## config.mk

```make
export PLATFORM = ihp-sg13g2
export DESIGN_NAME = clk_div_bank_flat
export DESIGN_NICKNAME = d
export VERILOG_FILES = /design/src/rtl/clk_div_bank_if.sv /design/src/rtl/clk_div_bank.sv /design/src/flat_wrapper.sv
export SDC_FILE = /design/constraint.sdc
export NUM_CORES = 1
export LEC_CHECK = 0
export BUFFER_PORTS_ARGS = -buffer_cell sg13g2_buf_2
export CAP_MARGIN = 20
export CORE_MARGIN = 18
export CORE_UTILIZATION = 59
export DETAILED_ROUTE_END_ITERATION = 8
export PLACE_DENSITY_LB_ADDON = 0.15
export SETUP_SLACK_MARGIN = 0.2
export SLEW_MARGIN = 20
export SYNTH_ARGS = -nofsm -noshare
export SYNTH_HDL_FRONTEND = slang
export SYNTH_SLANG_ARGS = --single-unit
```

## constraint.sdc

```tcl
create_clock -name clk -period 6.11 [get_ports clk]
set_clock_uncertainty 0.1 [all_clocks]
set_input_delay 0.611 -clock clk [delete_from_list [all_inputs] [get_ports clk]]
set_output_delay 0.611 -clock clk [all_outputs]
set_load 0.01 [all_outputs]
```

## src/rtl/clk_div_bank_if.sv

```systemverilog
// Divisor write port for clk_div_bank.
// Valid/ready transfer of a channel index and half-period.
interface clk_div_bank_if #(
  parameter int CHANNELS = 4,
  parameter int WIDTH    = 32
);
  localparam int CW = (CHANNELS > 1) ? $clog2(CHANNELS) : 1;

  logic            cfg_valid;
  logic            cfg_ready;
  logic [CW-1:0]   cfg_chan;
  logic [WIDTH-1:0] cfg_half;

  modport master (
    output cfg_valid,
    output cfg_chan,
    output cfg_half,
    input  cfg_ready
  );

  modport slave (
    input  cfg_valid,
    input  cfg_chan,
    input  cfg_half,
    output cfg_ready
  );
endinterface

```

## src/rtl/clk_div_bank.sv

```systemverilog
// Programmable multi-channel 50% clock divider bank with edge pulses.
// Define CLK_DIV_BANK_SYNC_EN to build the global sync realign logic.
module clk_div_bank #(
  parameter int CLK_FREQ     = 12_000_000,
  parameter int DEFAULT_FREQ = 1,
  parameter int CHANNELS     = 4,
  parameter int WIDTH        = 32
) (
  input  logic                clk,
  input  logic                rst,
  input  logic [CHANNELS-1:0] enable,
  input  logic                sync,
  clk_div_bank_if.slave       cfg,
  output logic [CHANNELS-1:0] divided_clk,
  output logic [CHANNELS-1:0] divided_pulse
);

  localparam int CW = (CHANNELS > 1) ? $clog2(CHANNELS) : 1;
  localparam logic [WIDTH-1:0] RST_H =
    WIDTH'(CLK_FREQ / DEFAULT_FREQ / 2);

  logic [WIDTH-1:0]    r_h [CHANNELS];
  logic [WIDTH-1:0]    r_s [CHANNELS];
  logic [WIDTH-1:0]    r_c [CHANNELS];
  logic [CHANNELS-1:0] r_pend;
  logic [CHANNELS-1:0] r_q;
  logic [CHANNELS-1:0] r_pulse;

  logic                w_ready;
  logic                w_sync;
  logic [CHANNELS-1:0] w_wr;
  logic [CHANNELS-1:0] w_run;
  logic [CHANNELS-1:0] w_last;

`ifdef CLK_DIV_BANK_SYNC_EN
  assign w_sync = sync;
`else
  logic w_unused_sync;
  assign w_unused_sync = sync;
  assign w_sync = 1'b0;
`endif

  // Out-of-range channels never block, so such writes are dropped.
  always_comb begin
    w_ready = 1'b1;
    for (int i = 0; i < CHANNELS; i++) begin
      if (cfg.cfg_chan == CW'(i))
        w_ready = ~r_pend[i];
    end
  end

  assign cfg.cfg_ready = w_ready;

  always_comb begin
    w_wr   = '0;
    w_run  = '0;
    w_last = '0;
    for (int i = 0; i < CHANNELS; i++) begin
      w_wr[i]   = cfg.cfg_valid && w_ready &&
                  (cfg.cfg_chan == CW'(i));
      w_run[i]  = enable[i] && (r_h[i] != '0);
      w_last[i] = (r_c[i] == r_h[i] - WIDTH'(1));
    end
  end

  always_ff @(posedge clk) begin
    if (rst) begin
      for (int i = 0; i < CHANNELS; i++) begin
        r_h[i] <= RST_H;
        r_s[i] <= '0;
        r_c[i] <= '0;
      end
      r_pend  <= '0;
      r_q     <= '0;
      r_pulse <= '0;
    end else begin
      for (int i = 0; i < CHANNELS; i++) begin
        r_pulse[i] <= 1'b0;
        if (w_wr[i]) begin
          r_s[i]    <= cfg.cfg_half;
          r_pend[i] <= 1'b1;
        end
        if (w_sync) begin
          r_c[i] <= '0;
          r_q[i] <= 1'b0;
          if (r_pend[i]) begin
            r_h[i]    <= r_s[i];
            r_pend[i] <= 1'b0;
          end
        end else if (r_pend[i] && !w_run[i]) begin
          r_h[i]    <= r_s[i];
          r_pend[i] <= 1'b0;
          r_c[i]    <= '0;
          r_q[i]    <= 1'b0;
        end else if (w_run[i]) begin
          if (w_last[i]) begin
            r_c[i]     <= '0;
            r_q[i]     <= ~r_q[i];
            r_pulse[i] <= ~r_q[i];
            // High-to-low toggle is the only safe swap point.
            if (r_q[i] && r_pend[i]) begin
              r_h[i]    <= r_s[i];
              r_pend[i] <= 1'b0;
            end
          end else begin
            r_c[i] <= r_c[i] + WIDTH'(1);
          end
        end
      end
    end
  end

  assign divided_clk   = r_q;
  assign divided_pulse = r_pulse;

endmodule
```

## src/flat_wrapper.sv

```systemverilog
// flat-port wrapper written by rule: the top's interface ports become plain ports
module clk_div_bank_flat 
#(
  parameter int CLK_FREQ     = 12_000_000,
  parameter int DEFAULT_FREQ = 1,
  parameter int CHANNELS     = 4,
  parameter int WIDTH        = 32
)
  (clk, rst, enable, sync, divided_clk, divided_pulse, cfg_cfg_valid, cfg_cfg_chan, cfg_cfg_half, cfg_cfg_ready);
  clk_div_bank_if #(.CHANNELS(CHANNELS), .WIDTH(WIDTH)) cfg_i ();
  input  logic clk;
  input  logic rst;
  input  logic [CHANNELS-1:0] enable;
  input  logic sync;
  output logic [CHANNELS-1:0] divided_clk;
  output logic [CHANNELS-1:0] divided_pulse;
  input wire logic [$bits(cfg_i.cfg_valid)-1:0] cfg_cfg_valid;
  input wire logic [$bits(cfg_i.cfg_chan)-1:0] cfg_cfg_chan;
  input wire logic [$bits(cfg_i.cfg_half)-1:0] cfg_cfg_half;
  output wire logic [$bits(cfg_i.cfg_ready)-1:0] cfg_cfg_ready;
  assign cfg_i.cfg_valid = cfg_cfg_valid;
  assign cfg_i.cfg_chan = cfg_cfg_chan;
  assign cfg_i.cfg_half = cfg_cfg_half;
  assign cfg_cfg_ready = cfg_i.cfg_ready;
  clk_div_bank #(.CLK_FREQ(CLK_FREQ), .DEFAULT_FREQ(DEFAULT_FREQ), .CHANNELS(CHANNELS), .WIDTH(WIDTH)) u_core (.clk(clk), .rst(rst), .enable(enable), .sync(sync), .cfg(cfg_i), .divided_clk(divided_clk), .divided_pulse(divided_pulse));
endmodule
```

Yosys cells after proc, flatten, opt, wreduce, memory -nomap -nowiden

Memories as Yosys holds them, arrays and structs flattened.
Cells that the tools add are included.
Widths: inputs -> output; s select.

Bits in registers: 12
Bits in writable memories: 384
Input bits: 42
Output and inout port bits: 9
Logic and storage cells: 242
Memories: 3

Add/subtract/negate cells: 8
Equality and inequality tests: 7
Mux-type cells: 134
Bitwise logic cells: 40
Reduce and logical (&&, ||, !) cells: 38

Memory list:

| name       | words | bits a word | rd ports | clocked after memory_dff | wr ports | RTL line           | RTL |
|---|---|---|---|---|---|---|---|
| u_core.r_c | 4     | 32          | 4        | 0                        | 4        | clk_div_bank.sv:24 | `logic [WIDTH-1:0] r_c [CHANNELS];` |
| u_core.r_h | 4     | 32          | 4        | 0                        | 4        | clk_div_bank.sv:22 | `logic [WIDTH-1:0] r_h [CHANNELS];` |
| u_core.r_s | 4     | 32          | 4        | 0                        | 4        | clk_div_bank.sv:23 | `logic [WIDTH-1:0] r_s [CHANNELS];` |

Operators with widths:

| kind                  | count |
|---|---|
| $mux 32               | 24 |
| $add 32x1->32 const B | 4 |
| $eq 32x32->1          | 4 |
| $reduce_bool 32->1    | 4 |
| $sub 32x1->32 const B | 4 |
| $mux 1                | 110 |
| $or 1x1->1            | 24 |
| $logic_and 1x1->1     | 17 |
| $not 1->1             | 16 |
| $reduce_or 4->1       | 4 |
| $reduce_and 2->1      | 4 |
| $reduce_or 2->1       | 4 |
| $eq 2x2->1 const B    | 2 |
| $logic_not 1->1       | 4 |
| $eq 2x1->1 const B    | 1 |
| $logic_not 2->1       | 1 |

Longest topological paths before layout

Gate-level depths: netlist of the first run.

Depth in word-level cells: 11
Mapped depth: 16
Depth with buffers taken out: 9

Worst setup path before layout of the first run

No wires, ideal clock.

Path type: flip-flop to flip-flop
Start: mem u_core.r_h[0][1]
End: mem u_core.r_h[0][17]
Library setup time: 0.122 ns
Data arrival time: 1.968 ns
Required time: 5.888 ns
Setup slack: 3.920 ns
Cell stages (with the launch flop): 14
Buffers on the path: 4
Clock period less this slack: 2.190 ns
Cells stage by stage: dfrbpq_1 buf_8 nor4_2 buf_4 nand4_1 nor4_2 a21o_2 a221oi_1 nor4_2 nand4_1 a21oi_2 buf_8 buf_16 mux2_1

RTL lines:

| item        | RTL line |
|---|---|
| from (decl) | clk_div_bank.sv:22 |

==> results of run 1 <==
-- flip-flops by register name (all words and copies together), names as in the netlist --
name	count
u_core.r_c	128
u_core.r_h	128
u_core.r_s	128
u_core.divided_clk	4
u_core.divided_pulse	4
u_core.r_pend	4
-- layer usage --
layer / track usage [%] / routed length [um]
Metal5: 0 / 5
Metal4: 1.04 / 4880
Metal2: 26.9 / 42100
Metal3: 17.0 / 34900
-- report_power, final --
group          internal (mW)  switching (mW)  total [mW]
Combinational         0.0755           0.158       0.234
Clock                   1.43           0.759        2.19
Sequential              3.53          0.0273        3.56
Total                   5.04           0.945        5.99
-- cells by family after synthesis --
| logic type | count (synthesis) | share of synthesized area, % |
|---|---|---|
| AOI/OAI and AO/OA | 315 | 6.81 |
| buffers and inverters | 461 | 8.53 |
| other | 1 | 0.0161 |
| DFF | 396 | 43.2 |
| xor gates and xnor gates | 217 | 7.01 |
| muxes | 127 | 5.26 |
| and+or+nand+nor | 1458 | 29.2 |
-- worst reg2reg max path: cells and delay by family, from the launching register on --
kind / cells / stage delay [ns]
muxes: 1 / 0.21
AOI/OAI and AO/OA: 1 / 0.21
DFF: 1 / 0.21
and+or+nand+nor: 7 / 1.88
buffers and inverters: 4 / 0.92
-- worst max path at each step --
stage | from | end | slack (ns) | depth (start not counted)
after floorplan | u_core.r_h[0][1] | u_core.r_h[0][17] | 3.92 | 13
after global placement | u_core.r_h[2][0] | u_core.r_h[2][16] | 2.59 | 13
after detailed placement | u_core.r_h[2][0] | u_core.r_h[2][18] | 2.53 | 13
after CTS | u_core.r_h[2][0] | u_core.r_h[2][13] | 2.50 | 13
after global routing | u_core.r_h[2][1] | u_core.r_h[2][13] | 2.14 | 13
final | u_core.r_h[2][0] | u_core.r_h[2][16] | 2.46 | 13
-- placed cells by master (no fill, tap or decap), drive strengths merged, types with 13 or more instances in the layout --
cell	n
a21o	13
a21oi	181
a221oi	20
a22oi	22
and2	43
and3	24
and4	31
buf	295
dfrbpq	396
inv	87
mux2	124
nand2	393
nand2b	41
nand3	117
nand3b	29
nand4	91
nor2	230
nor2b	163
nor3	82
nor4	82
o21ai	79
or2	93
or3	16
or4	23
tiehi	396
xnor2	136
xor2	81
-- area by class of cell --
type	instances	area share [%]
multi-input combinational	2117	44.3
sequential	396	39.6
tie	396	5.87
clock buffer	65	5.62
timing repair buffer	230	3.59
inverter	86	0.956
clock inverter	1	0.0222
-- through the flow --
step | hold slack [ns] | setup slack (ns)
2_1_floorplan | 0.176 | 3.92
3_3_place_gp | 0.185 | 2.59
4_1_cts | 0.196 | 2.50
3_5_place_dp | 0.189 | 2.53
5_1_grt | 0.211 | 2.14
6_report | 0.195 | 2.46
==> impl_metrics.json, run 1 <==
{
  "cts_buffers": 59,
  "cts_tree": "done",
  "critPathTopFamily": "simple AND/OR/NAND/NOR gates",
  "hp-start": "u_core.r_s[0][13]",
  "max_freq_mhz": 274,
  "cts_root_buf": "buf_8",
  "regArea_um2": 19400,
  "clock_sinks": 396,
  "dp_cells": 3225,
  "drv_fanout": 0,
  "final_cell_area_um2": 49000,
  "insertedDiodeCount": 0,
  "worst_pin_slew_ns": 0.574,
  "cpMaxStageDelayCell": "nand4_1",
  "crit_arrival_ns": 3.78,
  "setup_viol": 0,
  "hold_class": "reg -> reg",
  "max_stage_delay_ns": 0.61,
  "placeableCoreArea_um2": 75000,
  "rsz0062_at_grt": "false",
  "ctsResizeCount": 0,
  "clock_latency_ns": 0.36,
  "cts.htree.levels": 3,
  "firstDrtPassIters": 5,
  "critPathRequiredTime_ns": 6.23,
  "start_kind": "register",
  "cap_violations": 0,
  "antenna_found_initial": 0,
  "start_util_pct": 59.9,
  "cts_hold_buf": 0,
  "final.min_clock_period_ns": 3.65,
  "netlist_top_cells_area": "dfrbpq_1 (43%), nand2_1 (6.3%), mux2_1 (5.0%)",
  "regToRegStartpoint": "u_core.r_h[2][0]",
  "cp_cell_sequence": "nor4_1 -> nand4_1 -> buf_1 -> buf_1 -> nor3_2 -> nand4_1 -> nand4_1 -> nand4_1 -> or3_1 -> a21oi_1 -> buf_1 -> buf_1 -> mux2_1",
  "syn_inst": 2975,
  "die_h_um": 312,
  "drtIter0Drc": 1207,
  "wl_per_cell_um": 24.9,
  "syn_avg_cell_area_um2": 15.1,
  "grt_overflow": 0,
  "multi_input_area_um2": 21700,
  "synth_commonest_cells": "dfrbpq_1 (396), nand2_1 (392), buf_1 (289)",
  "dieArea_um2": 97300,
  "holdPathStages": 2,
  "period_share_pct": 59.8,
  "post-cts-setup-buffers": 0,
  "crit_path_end_kind": "register",
  "synth_cell_types": 39,
  "hold_end": "u_core.r_s[0][13]",
  "slew_viol_final": 0,
  "yosys_warnings": 1,
  "num-nets-final": 3328,
  "cts_buffer_depth": 3,
  "dp_hpwl_mm": 64.3,
  "die_w_um": 312,
  "grt_pass1_wl_mm": 131,
  "remaining_drc_errors": 0,
  "placement.io_buffers": 49,
  "final_util_pct": 65.3,
  "place.gp.congestion": 0.532,
  "hold_violations": 0,
  "ir_worst_vdd_mv": 2.63,
  "worst-r2r-setup-slack_ns": 2.46,
  "grt_max_degree": 9,
  "slew_headroom_pct": 77.1,
  "crit_buf_inv": 4,
  "vias_per_cell": 6.07,
  "r2r_cells": 13,
  "syn_area_um2": 44900,
  "r2r-end": "u_core.r_h[2][16]",
  "routed_wl_mm": 81.9,
  "ant_nets": 0,
  "yosysTopAreaCell": "dfrbpq_1",
  "area_growth_pct": 8.95,
  "synth.most_common_cell": "dfrbpq_1",
  "seq_area_frac_synth_pct": 43.2,
  "power_density_nw_per_um2": 122,
  "critical_path_class": "reg -> reg",
  "status": "finished clean",
  "clkTransAtPathRegs_ns": 0.03,
  "finalSetupTns_ns": 0,
  "track_usage_pct": 10.9,
  "power.leakage_nw": 1850,
  "place_area_um2": 46200,
  "tapCellCount": 0,
  "rows": 72,
  "finalNonFillerCells": 3291,
  "fill_cells": 3770,
  "yosysTopAreaCellShare_pct": 43.2,
  "vias": 20000,
  "power_mw": 5.99,
  "cp_max_fo": 8,
  "drive_gt1_share_pct": 4.16,
  "synthFlopType": "dfrbpq_1",
  "ys_ff_latch": 396,
  "first_global_vias": 20100,
  "io_pins": 51
}
Power figures use the tool's default switching activity.
==> inputs of run 2 (changes only) <==
- clock period: 6.11 -> 3.5 ns (I/O delays scaled with it)
==> run 2 against run 1 <==
  * Flip-flop and latch count stayed put
  * Clock power rose by 74%
  * Power grew 75%
  * Via count grew 0.15%
  * Hold slack worse by 0.059 ns
  * Sequential power increased by 75%
  * Critical path type unchanged
  * Largest power group unchanged
  * Highest routed layer unchanged
==> impl_metrics.json, run 2 (same netlist as run 1, synthesis figures left out) <==
{
  "status": "finished clean",
  "slew_headroom_pct": 79.2,
  "ctsResizeCount": 0,
  "final.min_clock_period_ns": 3.01,
  "cap_violations": 0,
  "drive_gt1_share_pct": 4.24,
  "cts_root_buf": "buf_8",
  "crit_buf_inv": 3,
  "setup_viol": 0,
  "cpMaxStageDelayCell": "nor4_2",
  "crit_arrival_ns": 3.13,
  "cts_hold_buf": 0,
  "remaining_drc_errors": 0,
  "die_h_um": 312,
  "cp_max_fo": 8,
  "num-nets-final": 3336,
  "grt_max_degree": 9,
  "antenna_found_initial": 0,
  "drv_fanout": 0,
  "hp-start": "cfg_cfg_half[14]",
  "vias": 20000,
  "max_freq_mhz": 332,
  "cts_tree": "done",
  "die_w_um": 312,
  "crit_path_end_kind": "register",
  "grt_pass1_wl_mm": 130,
  "routed_wl_mm": 82.3,
  "fill_cells": 3773,
  "slew_viol_final": 0,
  "placement.io_buffers": 49,
  "drtIter0Drc": 1362,
  "power_density_nw_per_um2": 213,
  "holdPathStages": 3,
  "clock_sinks": 396,
  "critPathTopFamily": "simple AND/OR/NAND/NOR gates",
  "r2r_cells": 12,
  "final_cell_area_um2": 49000,
  "reg.largest.list": "u_core.r_c: 128 flops, u_core.r_h: 128 flops, u_core.r_s: 128 flops",
  "clkTransAtPathRegs_ns": 0.03,
  "critPathRequiredTime_ns": 3.63,
  "hold_class": "in -> reg",
  "dieArea_um2": 97300,
  "final_cell_mix": "dfrbpq_1 (396), tiehi (396), nand2_1 (392)",
  "regToRegStartpoint": "u_core.r_h[0][0]",
  "dp_hpwl_mm": 64.6,
  "regArea_um2": 19400,
  "worst_pin_slew_ns": 0.521,
  "place_area_um2": 46300,
  "vias_per_cell": 6.07,
  "io_pins": 51,
  "r2r-end": "u_core.r_h[0][31]",
  "area_growth_pct": 9.09,
  "post-cts-setup-buffers": 0,
  "placeableCoreArea_um2": 75000,
  "ir_worst_vdd_mv": 10.1,
  "rsz0062_at_grt": "false",
  "firstDrtPassIters": 5,
  "start_kind": "register",
  "power.leakage_nw": 1850,
  "tapCellCount": 0,
  "hold_violations": 0,
  "worst-r2r-setup-slack_ns": 0.49,
  "period_share_pct": 86.0,
  "first_global_vias": 19900,
  "critical_path_class": "reg -> reg",
  "insertedDiodeCount": 0,
  "wl_per_cell_um": 24.9,
  "cts_buffer_depth": 3,
  "place.gp.congestion": 0.503,
  "clock_latency_ns": 0.35,
  "hold_end": "u_core.r_s[0][14]",
  "grt_overflow": 0,
  "cp_cell_sequence": "nor4_2 -> buf_1 -> nand4_1 -> nor4_2 -> a21o_2 -> a221oi_1 -> nor4_2 -> nand4_1 -> a21oi_2 -> buf_1 -> buf_1 -> mux2_1",
  "start_util_pct": 59.9,
  "rows": 72,
  "ant_nets": 0,
  "finalSetupTns_ns": 0,
  "cts.htree.levels": 3,
  "track_usage_pct": 10.9,
  "multi_input_area_um2": 21700,
  "max_stage_delay_ns": 0.33,
  "cts_buffers": 59
}
-- run 2: how the worst max path moves through the flow --
stage,startpoint,to,depth (start not counted)
after floorplan,u_core.r_h[0][1],u_core.r_h[0][17],13
after global placement,u_core.r_h[2][0],u_core.r_h[2][18],13
after detailed placement,u_core.r_h[2][0],u_core.r_h[2][18],13
after CTS,u_core.r_h[2][0],u_core.r_h[2][21],13
after global routing,u_core.r_h[0][0],u_core.r_h[0][31],12
final,u_core.r_h[0][0],u_core.r_h[0][31],12
-- run 2: power breakdown --
group	internal, mW	switching (mW)
sequential	6.17	0.0487
combinational	0.133	0.275
clock	2.50	1.32
-- run 2: area by class of cell --
type	count	area share, %
multi-input combinational	2117	44.3
sequential	396	39.6
tie	396	5.86
clock buffer	65	5.61
timing repair buffer	238	3.72
inverter	86	0.955
clock inverter	1	0.0222
-- run 2: stage by stage --
step	cells	hold slack, ns	power, mW	setup slack [ns]	utilization, %
3_5_place_dp	3233	0.188	6.67	0.542	61.7
6_report	3299	0.136	10.4	0.492	65.4
2_1_floorplan	3370	0.176	6.55	1.31	-
4_1_cts	3299	0.0953	10.5	0.523	65.4
3_3_place_gp	3233	0.186	6.65	0.576	61.7
5_1_grt	3299	0.0882	10.7	0.260	65.4
-- run 2: tightest hold or removal path: stages --
cell and delay (ns):
buf_2 0.10, nand2_1 0.05, a21oi_1 0.05
-- run 2: routing by layer --
metal   routed length [um]  global-route usage [%]  part of all wire (%)
Metal5                  11                       0                 0.013
Metal4                4420                   0.633                   5.4
Metal3               35100                    16.7                    43
Metal2               42800                    27.3                    52
==> inputs of run 3 (changes only) <==
- CORE_MARGIN: 18 -> 24
==> run 3 against run 2 <==
  * Final cell count about the same
  * Sequential share of layout area about the same
  * Power increased by 0.20%
  * Sequential power about the same
  * Worst setup slack got worse by 0.033 ns
  * Combinational power hardly changed
  * Utilization is 0.15 points lower
  * Critical path depth unchanged
  * Count of clock-buffer cells in the layout is the same
==> impl_metrics.json, run 3 (same netlist as run 1, synthesis figures left out) <==
{
  "status": "finished clean",
  "first_global_vias": 20100,
  "routed-wl-metal3_mm": 35.6,
  "worst_pin_slew_ns": 0.522,
  "hold_violations": 0,
  "r2r_cells": 12,
  "wl_per_cell_um": 25.1,
  "critPathRequiredTime_ns": 3.63,
  "die_h_um": 324,
  "grt_overflow": 0,
  "setup_viol": 0,
  "r2r-end": "u_core.r_h[2][1]",
  "tapCellCount": 0,
  "cts_tree": "done",
  "max_freq_mhz": 329,
  "hold_class": "in -> reg",
  "drtIter0Drc": 1263,
  "dp_hpwl_mm": 65.3,
  "ctsResizeCount": 0,
  "clkTransAtPathRegs_ns": 0.03,
  "finalSetupTns_ns": 0,
  "antenna_found_initial": 0,
  "holdPathStages": 3,
  "cts_buffer_depth": 3,
  "drive_gt1_share_pct": 4.22,
  "firstDrtPassIters": 5,
  "cts_hold_buf": 0,
  "num-nets-final": 3333,
  "place.gp.congestion": 0.498,
  "dr_wl_metal4_mm": 4.05,
  "crit_arrival_ns": 3.17,
  "vias_per_cell": 6.13,
  "worst-r2r-setup-slack_ns": 0.46,
  "multi_input_area_um2": 21700,
  "drv_fanout": 0,
  "period_share_pct": 86.9,
  "routed_wl_mm": 82.7,
  "rows": 72,
  "cts.htree.levels": 3,
  "post-cts-setup-buffers": 0,
  "hp-start": "cfg_cfg_half[3]",
  "clock_latency_ns": 0.35,
  "slew_headroom_pct": 79.2,
  "cpMaxStageDelayCell": "nand4_1",
  "start_util_pct": 59.8,
  "track_usage_pct": 10.1,
  "die_w_um": 324,
  "reg.largest.list": "u_core.r_c: 128 flops, u_core.r_h: 128 flops, u_core.r_s: 128 flops",
  "grt_max_degree": 9,
  "cts_buffers": 59,
  "regArea_um2": 19400,
  "cap_violations": 0,
  "final.min_clock_period_ns": 3.04,
  "slew_viol_final": 0,
  "cts_root_buf": "buf_8",
  "crit_path_end_kind": "register",
  "power_density_nw_per_um2": 214,
  "area_growth_pct": 9.03,
  "remaining_drc_errors": 0,
  "io_pins": 51,
  "dieArea_um2": 105000,
  "max_stage_delay_ns": 0.38,
  "regToRegStartpoint": "u_core.r_h[2][0]",
  "power.leakage_nw": 1860,
  "grt_pass1_wl_mm": 131,
  "hold_end": "u_core.r_s[0][35]",
  "rsz0062_at_grt": "false",
  "path_common_cell": "nand4_1",
  "ir_worst_vdd_mv": 8.90,
  "final_cell_mix": "dfrbpq_1 (396), tiehi (396), nand2_1 (392)",
  "placement.io_buffers": 49,
  "critical_path_class": "reg -> reg",
  "start_kind": "register",
  "ant_nets": 0,
  "placeableCoreArea_um2": 75100,
  "vias": 20200,
  "insertedDiodeCount": 0,
  "clock_sinks": 396,
  "power_mw": 10.5,
  "cp_cell_sequence": "nor4_1 -> buf_1 -> nand4_1 -> buf_1 -> nor3_2 -> nand4_1 -> nand4_1 -> nand4_1 -> or3_1 -> a21oi_1 -> buf_1 -> mux2_1",
  "wl_metal2_mm": 43.0,
  "cp_max_fo": 8,
  "fill_cells": 3778
}
[run 3: cell count changes in the layout (fill, tap and decap cells not counted)]
cell / delta
buf_1: -2
buf_2: -1
[run 3: power breakdown]
part           switching [mW]  internal (mW)
logic                   0.276          0.133
clock network            1.34           2.50
registers              0.0477           6.17
[run 3: per-layer routing]
| metal | vias to the layer above | track usage [%] | share of wire (%) |
|---|---|---|---|
| Metal5 | - | 0 | 0.044 |
| Metal4 | 4 | 0.278 | 4.9 |
| Metal3 | 636 | 15.7 | 43 |
| Metal2 | 9137 | 25.4 | 52 |
| Metal1 | 10400 | - | - |
[run 3: area by class of cell]
| type | instances | area share [%] |
|---|---|---|
| inverter | 86 | 0.955 |
| timing repair buffer | 235 | 3.67 |
| sequential | 396 | 39.6 |
| multi-input combinational | 2117 | 44.3 |
| clock inverter | 1 | 0.0222 |
| clock buffer | 65 | 5.62 |
| tie | 396 | 5.86 |
[run 3: critical path, delay by kind of cell (launching register included)]
kind	cells	cell delay, ns
and+or+nand+nor	7	1.34
buffers and inverters	3	0.69
AOI/OAI and AO/OA	1	0.38
DFF	1	0.21
muxes	1	0.21
[run 3: through the flow]
step	setup WS, ns	util (%)	cells	hold slack, ns	area, um2
2_1_floorplan	1.31	-	3370	0.176	47800
3_3_place_gp	0.571	61.6	3230	0.184	46200
3_5_place_dp	0.488	61.6	3230	0.191	46200
4_1_cts	0.470	65.2	3296	0.103	49000
5_1_grt	0.219	65.2	3296	0.0962	49000
6_report	0.459	65.2	3296	0.142	49000
[run 3: worst max-delay path by stage]
stage,startpoint,end,slack [ns],depth (start not counted)
2_1_floorplan,u_core.r_h[0][1],u_core.r_h[0][17],1.31,13
3_3_place_gp,u_core.r_h[2][0],u_core.r_h[2][11],0.57,12
3_5_place_dp,u_core.r_h[2][0],u_core.r_h[2][1],0.49,12
4_1_cts,u_core.r_h[2][0],u_core.r_h[2][1],0.47,12
5_1_grt,u_core.r_h[2][0],u_core.r_h[2][1],0.22,12
6_report,u_core.r_h[2][0],u_core.r_h[2][1],0.46,12
